[src/rtl/alarm_responder_if.sv]
`default_nettype none
// ============================================================================
// Module      : alarm_responder_if
// Description : Control/status bundle between an alarm detector front end
//               and the alarm_responder sequencer.
// Revision    : 1.0 - initial release
// ============================================================================
interface alarm_responder_if #(
    parameter int CNT_W = 8
);
    logic             arm;
    logic             alarm_in;
    logic [4:0]       zones;
    logic             ack;
    logic             alarm_latched;
    logic             siren;
    logic [4:0]       zone_log;
    logic [CNT_W-1:0] event_count;
    logic             armed;

    // Drives arm/alarm/zones/ack and observes status
    modport master (
        output arm, alarm_in, zones, ack,
        input  alarm_latched, siren, zone_log, event_count, armed
    );

    // The responder itself
    modport slave (
        input  arm, alarm_in, zones, ack,
        output alarm_latched, siren, zone_log, event_count, armed
    );
endinterface
`default_nettype wire

[src/rtl/alarm_responder.sv]
`default_nettype none
// ============================================================================
// Module      : alarm_responder
// Description : Debounces the raw 5-zone alarm, logs the triggering zone
//               pattern, counts qualified events (saturating), drives a
//               square-wave siren until acknowledged and re-arms after the
//               alarm input has stayed clear for the qualification window.
// Revision    : 1.0 - initial release
// ============================================================================
module alarm_responder #(
    parameter int DEBOUNCE_CYCLES = 4,
    parameter int SIREN_PERIOD    = 8,
    parameter int CNT_W           = 8
) (
    input  wire               clk,
    input  wire               rst_n,
    alarm_responder_if.slave  bus
);

    // Debounce counters must hold values up to DEBOUNCE_CYCLES
    localparam int c_CW   = $clog2(DEBOUNCE_CYCLES + 1);
    localparam int c_HALF = SIREN_PERIOD / 2;
    localparam int c_PW   = $clog2(c_HALF + 1);

    localparam logic [c_CW-1:0] c_DEB_LAST  = c_CW'(DEBOUNCE_CYCLES);
    localparam logic [c_PW-1:0] c_PH_LAST   = c_PW'(c_HALF - 1);
    localparam logic [CNT_W-1:0] c_CNT_MAX  = {CNT_W{1'b1}};

    typedef enum logic [2:0] {
        S_DISARMED = 3'd0,
        S_ARMED    = 3'd1,
        S_QUALIFY  = 3'd2,
        S_ALERT    = 3'd3,
        S_SILENCED = 3'd4
    } state_t;

    state_t           r_state;
    logic [c_CW-1:0]  r_qcnt;
    logic [c_CW-1:0]  r_ccnt;
    logic [c_PW-1:0]  r_phase;
    logic             r_siren;
    logic             r_alarm_latched;
    logic             r_armed;
    logic [4:0]       r_zone_log;
    logic [CNT_W-1:0] r_event_count;

    logic [c_CW-1:0]  w_qcnt_inc;
    logic [c_CW-1:0]  w_ccnt_inc;
    logic             w_qual_done;

    // Next counter values and the "this edge completes qualification" flag;
    // a single-cycle debounce lets ARMED jump straight to ALERT.
    always_comb begin
        w_qcnt_inc  = r_qcnt + c_CW'(1);
        w_ccnt_inc  = r_ccnt + c_CW'(1);
        w_qual_done = 1'b0;
        if (bus.alarm_in) begin
            if (r_state == S_ARMED && DEBOUNCE_CYCLES == 1)
                w_qual_done = 1'b1;
            else if (r_state == S_QUALIFY && w_qcnt_inc == c_DEB_LAST)
                w_qual_done = 1'b1;
        end
    end

    // Main sequencer: state, counters and all registered outputs
    always_ff @(posedge clk) begin
        if (!rst_n) begin
            r_state         <= S_DISARMED;
            r_qcnt          <= '0;
            r_ccnt          <= '0;
            r_phase         <= '0;
            r_siren         <= 1'b0;
            r_alarm_latched <= 1'b0;
            r_armed         <= 1'b0;
            r_zone_log      <= '0;
            r_event_count   <= '0;
        end else if (!bus.arm) begin
            // Disarm clears activity but keeps the event history
            r_state         <= S_DISARMED;
            r_qcnt          <= '0;
            r_ccnt          <= '0;
            r_phase         <= '0;
            r_siren         <= 1'b0;
            r_alarm_latched <= 1'b0;
            r_armed         <= 1'b0;
        end else if (w_qual_done) begin
            // Qualified event: log, count, start the siren from phase 0
            r_state         <= S_ALERT;
            r_qcnt          <= '0;
            r_ccnt          <= '0;
            r_phase         <= '0;
            r_siren         <= 1'b1;
            r_alarm_latched <= 1'b1;
            r_armed         <= 1'b1;
            r_zone_log      <= bus.zones;
            if (r_event_count != c_CNT_MAX)
                r_event_count <= r_event_count + CNT_W'(1);
        end else begin
            case (r_state)
                S_DISARMED: begin
                    r_state <= S_ARMED;
                    r_armed <= 1'b1;
                end
                S_ARMED: begin
                    if (bus.alarm_in) begin
                        r_state <= S_QUALIFY;
                        r_qcnt  <= c_CW'(1);
                    end
                end
                S_QUALIFY: begin
                    if (bus.alarm_in) begin
                        r_qcnt <= w_qcnt_inc;
                    end else begin
                        r_state <= S_ARMED;
                        r_qcnt  <= '0;
                    end
                end
                S_ALERT: begin
                    if (bus.ack) begin
                        r_state <= S_SILENCED;
                        r_siren <= 1'b0;
                        r_phase <= '0;
                        r_ccnt  <= '0;
                    end else if (r_phase == c_PH_LAST) begin
                        r_phase <= '0;
                        r_siren <= ~r_siren;
                    end else begin
                        r_phase <= r_phase + c_PW'(1);
                    end
                end
                S_SILENCED: begin
                    // Re-arm only after a full window of clear samples
                    if (bus.alarm_in) begin
                        r_ccnt <= '0;
                    end else if (w_ccnt_inc == c_DEB_LAST) begin
                        r_state         <= S_ARMED;
                        r_ccnt          <= '0;
                        r_alarm_latched <= 1'b0;
                    end else begin
                        r_ccnt <= w_ccnt_inc;
                    end
                end
                default: begin
                    r_state         <= S_DISARMED;
                    r_qcnt          <= '0;
                    r_ccnt          <= '0;
                    r_phase         <= '0;
                    r_siren         <= 1'b0;
                    r_alarm_latched <= 1'b0;
                    r_armed         <= 1'b0;
                end
            endcase
        end
    end

    assign bus.alarm_latched = r_alarm_latched;
    assign bus.siren         = r_siren;
    assign bus.zone_log      = r_zone_log;
    assign bus.event_count   = r_event_count;
    assign bus.armed         = r_armed;

endmodule
`default_nettype wire
[src/flat_wrapper.sv]
// flat-port wrapper written by rule: the top's interface ports become plain ports
module alarm_responder_flat 
#(
    parameter int DEBOUNCE_CYCLES = 4,
    parameter int SIREN_PERIOD    = 8,
    parameter int CNT_W           = 8
)
  (clk, rst_n, bus_arm, bus_alarm_in, bus_zones, bus_ack, bus_alarm_latched, bus_siren, bus_zone_log, bus_event_count, bus_armed);
  alarm_responder_if #(.CNT_W(CNT_W)) bus_i ();
  input  wire clk;
  input  wire rst_n;
  input wire logic [$bits(bus_i.arm)-1:0] bus_arm;
  input wire logic [$bits(bus_i.alarm_in)-1:0] bus_alarm_in;
  input wire logic [$bits(bus_i.zones)-1:0] bus_zones;
  input wire logic [$bits(bus_i.ack)-1:0] bus_ack;
  output wire logic [$bits(bus_i.alarm_latched)-1:0] bus_alarm_latched;
  output wire logic [$bits(bus_i.siren)-1:0] bus_siren;
  output wire logic [$bits(bus_i.zone_log)-1:0] bus_zone_log;
  output wire logic [$bits(bus_i.event_count)-1:0] bus_event_count;
  output wire logic [$bits(bus_i.armed)-1:0] bus_armed;
  assign bus_i.arm = bus_arm;
  assign bus_i.alarm_in = bus_alarm_in;
  assign bus_i.zones = bus_zones;
  assign bus_i.ack = bus_ack;
  assign bus_alarm_latched = bus_i.alarm_latched;
  assign bus_siren = bus_i.siren;
  assign bus_zone_log = bus_i.zone_log;
  assign bus_event_count = bus_i.event_count;
  assign bus_armed = bus_i.armed;
  alarm_responder #(.DEBOUNCE_CYCLES(DEBOUNCE_CYCLES), .SIREN_PERIOD(SIREN_PERIOD), .CNT_W(CNT_W)) u_core (.clk(clk), .rst_n(rst_n), .bus(bus_i));
endmodule
[config.mk]
export PLATFORM = ihp-sg13g2
export DESIGN_NAME = alarm_responder_flat
export DESIGN_NICKNAME = d
export VERILOG_FILES = /design/src/rtl/alarm_responder_if.sv /design/src/rtl/alarm_responder.sv /design/src/flat_wrapper.sv
export SDC_FILE = /design/constraint.sdc
export NUM_CORES = 1
export LEC_CHECK = 0
export BUFFER_PORTS_ARGS = -buffer_cell sg13g2_buf_2
export CAP_MARGIN = 20
export CELL_PAD_IN_SITES_DETAIL_PLACEMENT = 2
export CELL_PAD_IN_SITES_GLOBAL_PLACEMENT = 2
export CORE_ASPECT_RATIO = 0.9
export CORE_MARGIN = 20
export CORE_UTILIZATION = 41
export CTS_BUF_LIST = sg13g2_buf_4 sg13g2_buf_8
export DETAILED_ROUTE_END_ITERATION = 8
export PLACE_DENSITY_LB_ADDON = 0.1
export SLEW_MARGIN = 20
export SYNTH_ARGS = -nofsm -noshare
export SYNTH_HDL_FRONTEND = slang
export SYNTH_SLANG_ARGS = --single-unit
[constraint.sdc]
create_clock -name clk -period 3.2 [get_ports clk]
set_input_delay 0.32 -clock clk [delete_from_list [all_inputs] [get_ports clk]]
set_output_delay 0.32 -clock clk [all_outputs]
set_load 0.005 [all_outputs]
== Word-level counts from Yosys, hierarchy flattened ==
Cells that the tools add are included.

* Register bits: 28
* Bits of input ports: 10
* Output and inout bits: 16
* Word-level logic and storage cells: 87

* $add $sub $neg: 4
* Equal/unequal tests: 22
* Mux-type cells: 29
* Bitwise gates (word level): 5
* Reductions and logical operators: 17

{| class="wikitable"
|+ Operator list
! operator !! number
|-
| 3-bit 2-to-1 mux || 12
|-
| 3-bit one-hot mux with 3 select lines || 2
|-
| 3-bit one-hot mux with 5 select lines || 1
|-
| 3-bit by 2-bit inequality test with 1-bit output (second input constant) || 4
|-
| 4-bit OR reduction || 3
|-
| 2-bit AND reduction || 5
|-
| 5-bit AND reduction || 2
|-
| 3-bit by 1-bit adder with 3-bit output (second input constant) || 3
|-
| 3-bit by 2-bit equality test with 1-bit output (second input constant) || 3
|-
| 3-bit equality test (second input constant) || 3
|-
| 1-bit 2-to-1 mux || 9
|-
| 3-bit OR reduction || 3
|-
| 8-bit by 1-bit adder with 8-bit output (second input constant) || 1
|-
| 2-bit by 1-bit inequality test with 1-bit output (second input constant) || 4
|-
| 2-bit inequality test (second input constant) || 4
|-
| 8-bit inequality test (second input constant) || 1
|-
| 1-bit one-hot mux with 2 select lines || 3
|-
| 3-bit one-hot mux with 2 select lines || 1
|-
| 3-bit AND reduction || 2
|-
| 1-bit inverter || 5
|-
| 4-bit by 2-bit inequality test with 1-bit output (second input constant) || 1
|-
| 3-bit by 1-bit equality test with 1-bit output (second input constant) || 1
|-
| 3-bit logical NOT || 1
|-
| 3-bit by 1-bit inequality test with 1-bit output (second input constant) || 1
|-
| 2 further kinds || 2
|}

== Logic depth before layout (Yosys ltp) ==
Gate-level depths: netlist of the first run.

* Depth after elaboration: 7
* Depth in mapped cells: 5
* Gate-level depth less buffers: 4

== Worst setup path before layout of the first run ==
OpenSTA, ideal clock, no wires.

* Kind: in2reg
* Start: input bus_alarm_in
* End: register u_core.r_event_count[3], in the netlist u_core.bus.event_count[3]
* Setup time: 0.122 ns
* Arrival time: 0.991 ns
* Data required time: 3.078 ns
* Slack: 2.087 ns
* Cell stages on the path: 5
* Path buffers: 1
* Path through: nand2b_2 > or4_1 > buf_4 > nor4_2 > mux2_1

* Longest elaborated chain between the ends: 2

{| class="wikitable"
|+ RTL lines
! element !! RTL line !! text
|-
| start: declaration || flat_wrapper.sv:13 || <nowiki>input wire logic [$bits(bus_i.alarm_in)-1:0] bus_alarm_in;</nowiki>
|-
| 1-bit 2-to-1 mux || alarm_responder.sv:57 || <nowiki>if (bus.alarm_in) begin</nowiki>
|-
| 3-bit AND reduction (no source line) || -- ||
|-
| end signal: assignment || alarm_responder.sv:97 || <nowiki>r_event_count <= r_event_count + CNT_W'(1);</nowiki>
|-
| end: declaration || alarm_responder.sv:45 || <nowiki>logic [CNT_W-1:0] r_event_count;</nowiki>
|}

No other way between the ends.
A chain may end at the register's enable or synchronous reset.

== Worst setup path after layout of the first run ==
* Start: register u_core.r_qcnt[0]
* End: register u_core.r_event_count[1], in the netlist u_core.bus.event_count[1]

* Longest elaborated chain between the ends: 6

{| class="wikitable"
|+ RTL lines
! element !! RTL line !! text
|-
| start: declaration || alarm_responder.sv:38 || <nowiki>logic [c_CW-1:0] r_qcnt;</nowiki>
|-
| start signal: assignment || alarm_responder.sv:107 || <nowiki>r_qcnt <= c_CW'(1);</nowiki>
|-
| start signal: assignment || alarm_responder.sv:112 || <nowiki>r_qcnt <= w_qcnt_inc;</nowiki>
|-
| 3-bit by 1-bit adder with 3-bit output || alarm_responder.sv:54 || <nowiki>w_qcnt_inc = r_qcnt + c_CW'(1);</nowiki>
|-
| 3-bit equality test || alarm_responder.sv:60 || <nowiki>else if (r_state == S_QUALIFY && w_qcnt_inc == c_DEB_LAST)</nowiki>
|-
| 1-bit logical AND || alarm_responder.sv:60 ||
|-
| 1-bit 2-to-1 mux || alarm_responder.sv:60 ||
|-
| 1-bit 2-to-1 mux || alarm_responder.sv:57 ||
|-
| 3-bit AND reduction (no source line) || -- ||
|}

No other way between the ends.

==> key figures, run 1 <==
Clock network
  • CTS max path bufs: 2
  • CTS root buffer: buf_4
  • Post-CTS setup buffer count: 0
  • Worst skew pair latency: ~200 ps
  • TritonCTS buffer count: 5
  • Post-CTS Hold Buffers: 0
  • H-Tree Depth: 2
  • # resized after CTS: 0
  • TritonCTS clock tree: done
  • Clock Sinks: 28
  • Clock transition at path regs: 50 ps

Logic synthesis
  • Most frequent cell after synthesis: dfrbpq_1
  • Synth warn: 1
  • Post-synth top area share: 48.3%
  • Synth top area cells: dfrbpq_1 (48%), a21oi_1 (7.3%), nand2_1 (4.9%)
  • Mapped Cells: 180
  • Yosys reg bits: 28
  • Register area share after synthesis: 48.3%
  • Most common library cells after synthesis: dfrbpq_1 (28), a21oi_1 (23), nand2_1 (19)
  • Area leader, netlist: dfrbpq_1
  • Yosys cell types: 30
  • Syn_area_per_cell: 15.8 um^2
  • Mapped cell area: 2840 um^2
  • Most used DFF post-synth: dfrbpq_1

Die
  • DIE WIDTH: roughly 130 um
  • Core Rows: 20
  • Core area: 6600 um^2
  • N_taps: 0
  • Die ar.: 15,200 um^2
  • IO Count: 26
  • Initial core utilization: approximately 43%
  • Die height: ~120 um

STA
  • Slew margin rel.: 89.5%
  • Pins Over Slew Limit: 0
  • Period utilisation layout: a little over two fifths
  • Fin crit period: roughly 1300 ps
  • Final setup vio count: 0
  • Fmax: 0.751 GHz
  • Clk_skew: 2.83 ps
  • Max-fanout violation count: 0
  • RSZ-0062 raised after global routing: no
  • Fin. Hold Viols: 0
  • Worst-Margin Slew: 263 ps
  • TNS Setup: 0 ps

Worst setup path
  • CP Data Required Time: approximately 3300 ps
  • Crit path DAT: 1410 ps
  • Worst Path Max Fanout: 7
  • Crit path launch type: register
  • Crit. End Element: register
  • Setup Crit Path Kind: register to register

Pwr
  • Peak VDD IR: 1380 uV
  • Leak pwr: roughly 200 nW
  • Pwr Density: 190 nW/um^2

Routing
  • Antenna-violating nets left: 0
  • Post-route DRC: 0
  • Initial DRC count: 41
  • Via density: 5.65
  • Initial DRT Pass Iterations: 4
  • Via count: between 1,000 and 1,500
  • Post-Route WL: 5790 um
  • Routed len/inst: 24.2 um

Cells and area
  • Share of layout cells above drive strength 1: 14.2%
  • Final Core Density: 50.4%
  • ANT cells: 0
  • Nets: roughly 250
  • Final instance area: 3330 um^2
  • Area Overhead vs Synth: 17.0%

Place
  • Post-DP Area: about 3300 um^2
  • IO Port Bufs: 25
  • Placer Congestion: just under 0.5
  • Post-DP HPWL: 4680 um

Global routing
  • Initial antenna violation count: 0
  • Vias in the first global route: between 1,500 and 2,000
  • First-pass GRT wire length: 9430 um
  • Grt total ovfl: 0
  • GR Util All Layers: 5.46%
  • Largest net degree at the start of global routing: 9

Outcome
  • Status: finished, final reports clean

Min path
  • Hold Crit Class: register to register

Run
  • Max Cap Viol: 0
## where the power goes
part           switching (W)  internal [W]
registers         0.00000119      0.000474
logic              0.0000199    0.00000980
clock network      0.0000704     0.0000578
## worst max-delay path: stages (launching register included)
cell      delay, ps
dfrbpq_1        260
nand3b_1        210
nor4_2          250
buf_1           210
nand3b_1        130
mux2_1          150
## kinds of logic after synthesis
family | Yosys count | synth area share (%)
AND/OR/NAND/NOR | 86 | 29.2
AO/OA/AOI/OAI | 44 | 15.1
multiplexers | 4 | 2.55
other | 1 | 0.255
flip-flops | 28 | 48.3
buffers and inverters | 17 | 4.60
## metrics by stage
stage	std cells	total power (W)	hold slack, ps	worst slack (ps)
3_5_place_dp	234	0.000511	273	1760
2_1_floorplan	207	0.000499	252	2090
4_1_cts	239	0.000639	289	1850
3_3_place_gp	234	0.000510	263	1850
6_report	239	0.000633	284	1870
5_1_grt	239	0.000654	292	1710
## path summary, 6_finish.rpt
path	startpoint	to	slack, ps	cells after the start
setup / recovery	u_core.r_qcnt[0]	u_core.bus.event_count[1]	1870	5
hold / removal	u_core.r_ccnt[2]	u_core.r_ccnt[2]	280	2
setup reg to reg	u_core.r_qcnt[0]	u_core.bus.event_count[1]	1870	5
hold reg to reg	u_core.r_ccnt[2]	u_core.r_ccnt[2]	280	2
## cell usage in the layout, fill, tap and decap left out
| master | netlist | layout |
|---|---|---|
| or3_1 | 2 | 2 |
| nand3b_1 | 7 | 7 |
| nor4_2 | 2 | 2 |
| and4_1 | 3 | 3 |
| and2_1 | 7 | 7 |
| o21ai_1 | 13 | 13 |
| a21o_1 | 5 | 5 |
| a221oi_1 | 2 | 2 |
| nor2b_1 | 1 | 1 |
| mux2_1 | 4 | 4 |
| nand2_1 | 19 | 19 |
| a21oi_1 | 23 | 23 |
| nor4_1 | 2 | 2 |
| buf_1 | 4 | 9 |
| or4_1 | 2 | 2 |
| a22oi_1 | 1 | 1 |
| buf_2 | 1 | 25 |
| or2_1 | 2 | 2 |
| and3_1 | 2 | 2 |
| dfrbpq_1 | 28 | 28 |
| nand3_1 | 3 | 3 |
| buf_4 | 1 | 5 |
| nand2b_1 | 10 | 10 |
| inv_1 | 10 | 10 |
| nor3_1 | 7 | 7 |
| tiehi | 1 | 28 |
| nand4_1 | 1 | 1 |
| nor2_1 | 14 | 14 |
| nand2b_2 | 2 | 2 |
## routing by layer
metal   part of all wire, %  wire, um  up-vias  global-route usage (%)
Metal1                    -         -      736                       -
Metal2                   54      3120      595                    13.3
Metal3                   44      2550       19                    9.04
Metal5                    0         0        -                       0
Metal4                  2.0       116        0                       0
## sequential cells by signal, indices dropped and copies added (netlist names), 3 cells and up
signal,flops
u_core.bus.zone_log,5
u_core.r_qcnt,3
u_core.r_ccnt,3
u_core.r_phase,3
u_core.bus.event_count,8
u_core.r_state,3
## final cells by class
cell class	instances	area, um^2
Fill cell	450	3280
Sequential cell	28	1370
Multi-Input combinational cell	134	1330
Timing Repair Buffer	34	292
Tie cell	28	203
Clock buffer	5	72.6
Inverter	10	54.4
(Power assumes the default switching activity.)
==> inputs of run 2 (changes only) <==
- ABC_AREA: not set -> 1
- CORE_UTILIZATION: 41 -> 33
- clock period: 3.2 -> 1.1 ns (I/O delays scaled with it)
==> run 2 against run 1 <==
  * Worst setup slack worse by 1800 ps
  * Final cell count increased by 6.3%
  * Non-clock buffer count grew 9
  * Sequential power increased to 2.9 times the previous value
  * Power rose to 2.9 times the previous value
  * Synthesized cell count up 0.56%
  * Critical endpoint is now u_core.r_state[1]
  * Largest power group unchanged
==> key figures, run 2 <==
Outcome
  • Status: finished, final reports clean

Global routing
  • GR Util All Layers: 4.56% (-0.90 points)
  • First-pass GRT wire length: 8700 um (-7.8%)
  • Grt total ovfl: 0 (unchanged)
  • Largest net degree at the start of global routing: 9 (unchanged)
  • Vias in the first global route: 1,454 (-4.0%)
  • Initial antenna violation count: 0 (unchanged)

Logic synthesis
  • Post-synth top area share: 52.1% (+3.8 points)
  • Synth top area cells: dfrbpq_1 (52%), a21oi_1 (9.3%), nand2_1 (7.2%)
  • Syn_area_per_cell: 14.6 um^2 (-7.8%)
  • Mapped Cells: 181 (+0.56%)
  • Synth warn: 1 (unchanged)
  • Register area share after synthesis: 52.1% (+3.8 points)
  • Most used DFF post-synth: dfrbpq_1
  • Area leader, netlist: dfrbpq_1
  • Mapped cell area: 2630 um^2 (-7.3%)
  • Most frequent cell after synthesis: inv_1
  • Yosys cell types: 22 (-27%)
  • Yosys reg bits: 28 (unchanged)
  • Most common library cells after synthesis: inv_1 (30), dfrbpq_1 (28), a21oi_1 (27)

STA
  • Fin crit period: 1030 ps (-304 ps)
  • Final worst slack: 73.0 ps (-1800 ps)
  • Pins Over Slew Limit: 0 (unchanged)
  • Period utilisation layout: 93.4% (+52 points)
  • Fin. Hold Viols: 0 (unchanged)
  • RSZ-0062 raised after global routing: yes
  • Fmax: 0.974 GHz (+30%)
  • Worst-Margin Slew: 206 ps (-57.4 ps)
  • Slew margin rel.: 91.8% (+2.3 points)
  • Final setup vio count: 0 (unchanged)
  • Max-fanout violation count: 0 (unchanged)
  • Clk_skew: 3.90 ps (+1.07 ps)

Cells and area
  • Area Overhead vs Synth: 26.3%
  • Final Core Density: 44.8% (-5.6 points)
  • Nets: 266 (+6.0%)
  • Commonest cells after routing, fill and taps aside: inv_1 (28), tiehi (28), a21oi_1 (27)
  • ANT cells: 0 (unchanged)
  • Fillers: 523 (+16%)
  • Share of layout cells above drive strength 1: 21.3% (+7.0 points)
  • Max reg flops: 8 (unchanged)

Clock network
  • Clock Sinks: 28 (unchanged)
  • Worst skew pair latency: 200 ps (about the same)
  • Post-CTS Hold Buffers: 0 (unchanged)
  • H-Tree Depth: 2 (unchanged)
  • TritonCTS buffer count: 5 (unchanged)
  • CTS root buffer: buf_4
  • Clock transition at path regs: 50 ps (about the same)
  • TritonCTS clock tree: done
  • CTS max path bufs: 2 (unchanged)

Place
  • DP Worst Slack: -17.3 ps (-1780 ps)
  • Placer Congestion: 0.514 (+6.0%)
  • Post-DP HPWL: 4460 um (-4.7%)
  • IO Port Bufs: 25 (unchanged)

Die
  • DIE WIDTH: 134 um (+5.0%)
  • N_taps: 0 (unchanged)
  • Die ar.: 16,700 um^2 (+10%)
  • IO Count: 26 (unchanged)
  • Core Rows: 21 (+5.0%)
  • Die height: 125 um (+4.9%)
  • Core area: 7430 um^2 (+12%)
  • Initial core utilization: 35.5% (-7.6 points)

Routing
  • Initial DRT Pass Iterations: 3 (-1)
  • Post-Route WL: 5530 um (-4.4%)
  • Via count: 1,300 (-3.7%)
  • Antenna-violating nets left: 0 (unchanged)
  • Routed len/inst: 21.8 um (-10%)
  • Via density: 5.12 (-9.4%)
  • Initial DRC count: 36 (-12%)
  • Post-route DRC: 0 (unchanged)

Pwr
  • Peak VDD IR: 4970 uV (+260%)
  • Pwr Density: 557 nW/um^2 (+190%)
  • Leak pwr: 260 nW (+27%)

Worst setup path
  • Crit path DAT: 1100 ps (-310 ps)
  • Worst Path Max Fanout: 4 (-3)
  • CP max stage delay: 210 ps (-50 ps)
  • Setup Crit Path Kind: register to register
  • CP Data Required Time: 1170 ps (-2110 ps)
  • Crit. End Element: register
  • Crit path launch type: register
  • CP cell instances: inv_1, nand2_2, nor2_1, o21ai_1, inv_1, nor2_1, and2_1, a21oi_1
  • CP max stage cell: dfrbpq_2

Run
  • Max Cap Viol: 0 (unchanged)

Min path
  • Hold Crit Class: input pin to register
## run 2: cell count changes after synthesis, sizes merged, moves of 5 or more
| cell | before | now |
|---|---|---|
| buf | 7 | 2 |
| nand3b | 7 | 0 |
| nand3 | 3 | 10 |
| inv | 10 | 32 |
| a21o | 5 | 0 |
| nand2b | 12 | 2 |
| and2 | 7 | 1 |
| nand2 | 19 | 29 |
## run 2: logic make-up after synthesis
group                     Yosys count  share of synthesized area, %
buffers and inverters              34                          8.33
DFF                                28                          52.1
AOI/OAI and AO/OA                  39                          13.5
and+or+nand+nor                    76                          24.2
xor gates and xnor gates            3                          1.65
other                               1                         0.275
## run 2: cell type report
cell class	instances	area [um^2]	share of cell area (%)
tie	28	203	6.11
sequential	28	1380	41.4
inverter	32	185	5.56
clock buffer	5	72.6	2.18
timing repair buffer	43	432	13.0
multi-input combinational	118	1060	31.7
## run 2: per-stage QoR
stage	cells	hold slack (ps)	TNS, ps	total power, W	area, um^2
CTS	250	71.0	-1.33	0.00187	3220
global placement	244	265	0	0.00148	3130
finish	254	77.2	0	0.00185	3330
detailed placement	244	267	-17.3	0.00148	3130
floorplan	208	201	0	0.00145	2830
global route	254	78.2	-82.2	0.00192	3330
## run 2: path summary, 6_finish.rpt
path                                        start                     end  slack, ps  cells after the start
worst min register to register  u_core.r_phase[2]       u_core.r_phase[2]        280                      2
worst max register to register  u_core.r_state[1]       u_core.r_state[1]         70                      8
worst max-delay path            u_core.r_state[1]       u_core.r_state[1]         70                      8
worst min-delay path                 bus_zones[1]  u_core.bus.zone_log[1]         80                      3
## run 2: power breakdown
part           switching [W]  internal [W]
logic              0.0000539     0.0000328
clock network       0.000212      0.000168
registers         0.00000471       0.00138
total               0.000270       0.00158
## run 2: what timing repair did
| item | 4_1_cts | 5_1_grt |
|---|---|---|
| setup buffers | 1 | 4 |
| pin swaps | 0 | 7 |
| resized for setup | 2 | 13 |
| endpoints found under the setup margin | 6 | 25 |
## run 2: per-layer routing
metal	vias to the layer above	routed length [um]	global-route usage, %
Metal5	-	0	0
Metal4	0	26	0
Metal3	2	2520	7.81
Metal2	575	2980	10.7
Metal1	723	-	-
## run 2: worst max-delay path, delay by kind of cell, from the launching register on
kind / cells / cell delay [ps]
compound gates: 2 / 190
buf+inv: 2 / 170
flops: 1 / 210
simple gates: 4 / 340
